**src/rtl/demux_1x8.sv**
```systemverilog
// demux_1x8: registered 1-to-8 demux built from a 1x2 front stage feeding two 1x4 stages
module demux_1x4 (
    input  logic       en_i,
    input  logic [1:0] s_i,
    output logic [3:0] y_o
);
    always_comb y_o = en_i ? 4'b0001 << s_i : 4'b0000;
endmodule

module demux_1x8 (
    input  logic       clk_i,
    input  logic       rst_ni,
    input  logic       din_i,
    input  logic [2:0] s_i,
    output logic [7:0] y_o
);
    logic       en_lo, en_hi;
    logic [7:0] y_d, y_q;
    always_comb begin
        en_lo = din_i & ~s_i[2];
        en_hi = din_i & s_i[2];
    end
    demux_1x4 u_lo (.en_i(en_lo), .s_i(s_i[1:0]), .y_o(y_d[3:0]));
    demux_1x4 u_hi (.en_i(en_hi), .s_i(s_i[1:0]), .y_o(y_d[7:4]));
    always_ff @(posedge clk_i or negedge rst_ni)
        if (!rst_ni) y_q <= '0;
        else         y_q <= y_d;
    assign y_o = y_q;
endmodule

```
**config.mk**
```make
export PLATFORM = asap7
export DESIGN_NAME = demux_1x8
export DESIGN_NICKNAME = d
export VERILOG_FILES = /design/src/rtl/demux_1x8.sv
export SDC_FILE = /design/constraint.sdc
export NUM_CORES = 1
export LEC_CHECK = 0
export ABC_CLOCK_PERIOD_IN_PS = 160
export BUFFER_PORTS_ARGS = -buffer_cell BUFx2_ASAP7_75t_R
export CAP_MARGIN = 20
export CORE_AREA = 1 1 5.1 5.3
export CORNER = TC
export CTS_CLUSTER_DIAMETER = 10
export CTS_CLUSTER_SIZE = 10
export DETAILED_ROUTE_END_ITERATION = 7
export DIE_AREA = 0 0 6.1 6.3
export PLACE_DENSITY = 0.6
export SYNTH_ARGS = -nofsm -noshare
export SYNTH_HDL_FRONTEND = slang
export SYNTH_HIERARCHICAL = 1
export SYNTH_MINIMUM_KEEP_SIZE = 0
export SYNTH_SLANG_ARGS = --single-unit
```
**constraint.sdc**
```tcl
# times in ps, capacitances in fF
create_clock -name clk_i -period 160 [get_ports clk_i]
set_input_delay 32 -clock clk_i [delete_from_list [all_inputs] [get_ports clk_i]]
set_output_delay 32 -clock clk_i [all_outputs]
set_load 2 [all_outputs]
```
== After elaboration in Yosys (flattened, before gate mapping) ==
Index checks and enable logic that the tools add are counted.

* $add $sub $neg: 0
* Multiply operators: 0
* Div/mod/pow operators: 0
* Magnitude comparators: 0
* Eq/ne operators: 0
* Shift-type cells: 1
* Muxes and demuxes: 2
* Bitwise gates (word level): 3
* Reduce and logical (&&, ||, !) cells: 0

{| class="wikitable"
|+ Operators with widths
! kind !! count
|-
| 4-bit two-way mux || 2
|-
| 1-bit by 2-bit left shift with 4-bit output (first input constant) || 1
|-
| 1-bit bitwise AND || 2
|-
| 1-bit NOT || 1
|}

* Register bits after elaboration: 8
* Latch bits: 0
* RAM bits: 0
* Bits in read-only memories: 0
* Input bits: 6
* Word-level logic and storage cells: 7
* Memories kept: 0

== Depth between registers and ports, before layout ==
* Depth after elaboration: 3
* Gate-level depth with buffers: 3

== Modules after synthesis ==
Netlist, hierarchy kept.

{| class="wikitable"
|+ Modules (own cells, without submodules)
! module !! instances !! cells an instance !! area an instance (sq um)
|-
| demux_1x8 || 1 || 20 || 3.718
|-
| demux_1x4 || 2 || 6 || 0.510
|}

== Worst setup path after synthesis ==
OpenSTA, ideal clock, no wires.

* Kind: input to register
* Start: input din_i
* End: register y_q[4] (netlist: y_o[4])
* Data arrival time: 80.0 ps
* Data required time: 140.3 ps
* Slack: 60.3 ps
* Stages on the path: 2
* Path buffers: 0
* Cells stage by stage: AND2x2 > AND3x2

* Cells in the longest elaborated chain, start to end: 2

{| class="wikitable"
|+ Ends and longest elaborated chain
! item !! RTL line !! source
|-
| start: declaration || 13 || <nowiki>input logic din_i,</nowiki>
|-
| 1-bit bitwise AND || 21 || <nowiki>en_hi = din_i & s_i[2];</nowiki>
|-
| 4-bit two-way mux || 7 || <nowiki>always_comb y_o = en_i ? 4'b0001 << s_i : 4'b0000;</nowiki>
|-
| net y_d[4] || 18 || <nowiki>logic [7:0] y_d, y_q;</nowiki>
|-
| end signal: assignment || 27 || <nowiki>else y_q <= y_d;</nowiki>
|-
| end: declaration || 18 ||
|}

The timed path passes the listed nets, and every way through them passes these cells.

== Worst setup path after layout ==
* Start: register y_q[5] (netlist: y_o[5])
* End: output y_o[5]

{| class="wikitable"
|+ RTL lines
! item !! RTL line !! source
|-
| end: declaration || 15 || <nowiki>output logic [7:0] y_o</nowiki>
|}

No word-level cell between the ends.

==> run metrics <==
outcome completed; DR vias 298; first-pass GRT wire length 108 µm; PD cells 12,300 nW/µm²; M4 wire len 10 µm; Seq. cell area 3.03 µm²; CTS Buf Count 3; CTS Root Cell BUFx2; final hold violations 0; Syn Area/Cell 0.148 µm²; CP Capture Point y_o[5]; fin nets 64; Cells after Synth 32; clk slew on worst S/H paths 15 ps; Post-CTS Setup Bufs 0; Synth area leaders DFFASRHQNx1 64%, AND3x2 13%, INVx1 7.4%; Clock Sink Count 8; HPWL after detailed placement 54.2 µm; Yosys top cell area share 0.640; most frequent cells in the layout 13 x BUFx2, 8 x INVx1, 8 x DFFASRHQNx1, 8 x TIEHIx1, 6 x AND3x2; Min Clock Period, post-route 155 ps; CTS Buffer Depth 2; P_leak 4.70 nW; mapped cell area 4.74 µm²; Final Cycle Share 0.967; actual slew at the worst max-slew pin 33.3 ps; Slew Limit Fails 0; number of global-route vias before repair 296; final setup fails 0; DR iter-0 viols 0; Max Fanout on Critical Path 1; Synth Register Bits 8; 1st-pass router iterations 1; Die H 6.30 µm; worst endpoint required time 128 ps; FILL cells 106; DR DRC count 0; share of cells above drive strength 1 0.536; Antenna Violating Nets Remaining 0; CTS tree built; Worst setup EP type primary output; cell area after placement 6.87 µm²; Max Cap Viol 0; # diodes 0; Largest register FFs 8; Setup TNS Final 0 ps; Critical Path Start Type flip-flop; Syn-to-layout area delta 52.3%; Worst EP arrival 123 ps; CORE AREA 16.4 µm²; Hold/Removal Path Class in -> async; share of the yosys chip area belonging to registers 0.640; WS Path Type reg -> out; commonest non-fill, non-tap cell in the layout BUFx2; H-Tree Depth 1; die area 38.4 µm²; Fmax achieved 6460 MHz; Row Count 15; WL per Instance 0.698 µm; Placer Congestion 0.457; WL M3 25 µm; cell taking the most area after synthesis DFFASRHQNx1; largest net degree at the start of global routing 9; VDD IR max 2.66 mV; Slew HR 0.896; M2 Routed Length 16 µm; area taken by multi-input logic gates 1.02 µm²; vias per cell 3.47; Initial Util 0.289; RSZ-0062 raised after global routing false; crit path from y_o[5]; design area 7.22 µm²; Die Span X 6.10 µm; Top-Level Pins 14; Ys Warns 34; Global Route Usage Sum 0.0235; Total Wirelength 60 µm; Port Buf Inserts 13; GR Overflow Total 0; Netlist cell types 8
power breakdown:
part	switching, W	total [W]	internal [W]
sequential	0.000000405	0.0000370	0.0000366
clock	0.0000177	0.0000368	0.0000191
combinational	0.00000838	0.0000148	0.00000642
total	0.0000264	0.0000886	0.0000621
worst min path at each step:
stage          slack [ps]     end  cells after the start    from
2_1_floorplan          11  y_o[0]                      0  rst_ni
3_3_place_gp           32  y_o[1]                      1  rst_ni
3_5_place_dp           32  y_o[1]                      1  rst_ni
4_1_cts                 6  y_o[1]                      2  rst_ni
5_1_grt                 7  y_o[3]                      2  rst_ni
6_report                6  y_o[0]                      2  rst_ni
final cells by class:
| cell class | count | area share |
|---|---|---|
| Tie cell | 8 | 0.0485 |
| Inverter | 13 | 0.0889 |
| Tap cell | 30 | 0.121 |
| Multi-Input combinational cell | 10 | 0.141 |
| Sequential cell | 8 | 0.420 |
| Timing Repair Buffer | 14 | 0.149 |
| Clock buffer | 3 | 0.0303 |
cell families (layout without fill, tap and decap cells):
logic type	count (synthesis)	after routing	share of synthesized area
other	1	8	0.00923
DFF	8	8	0.640
and+or+nand+nor	10	10	0.215
buffers and inverters	13	30	0.135
metal layers:
layer | vias to the layer above | global-route usage | part of all wire
M1 | 131 | - | -
M2 | 139 | 0.0354 | 0.27
M5 | 0 | 0.0316 | 0.13
M3 | 17 | 0.0374 | 0.42
M6 | 0 | 0 | 0
M7 | - | 0 | 0
M4 | 11 | 0.0149 | 0.17
cell usage after synthesis:
library cell / instances
AND2x2: 1
AND2x4: 1
AND3x1: 2
AND3x2: 6
DFFASRHQNx1: 8
INVx1: 8
INVx2: 5
TIEHIx1: 1
through the flow:
| stage | total power [W] | util | hold WS, ps | std cells | setup slack [ps] |
|---|---|---|---|---|---|
| 3_5_place_dp | 0.0000520 | 0.419 | 31.5 | 82 | 36.3 |
| 4_1_cts | 0.0000887 | 0.436 | 6.08 | 86 | 3.64 |
| 3_3_place_gp | 0.0000518 | 0.419 | 31.5 | 82 | 36.9 |
| 2_1_floorplan | 0.0000453 | - | 10.8 | 39 | 60.3 |
| 5_1_grt | 0.0000919 | 0.440 | 6.62 | 86 | 0.0846 |
| 6_report | 0.0000886 | 0.440 | 6.24 | 86 | 5.20 |
repair_timing:
item	CTS	global route
hold buffers	1	0
resized for setup	0	4
hold endpoints to repair	8	0
endpoints found under the setup margin	0	4
worst max-delay path: stages, from the launching register on:
cell         delay, ps
DFFASRHQNx1         55
INVx1               11
BUFx2               21
(Power assumes the default switching activity.)
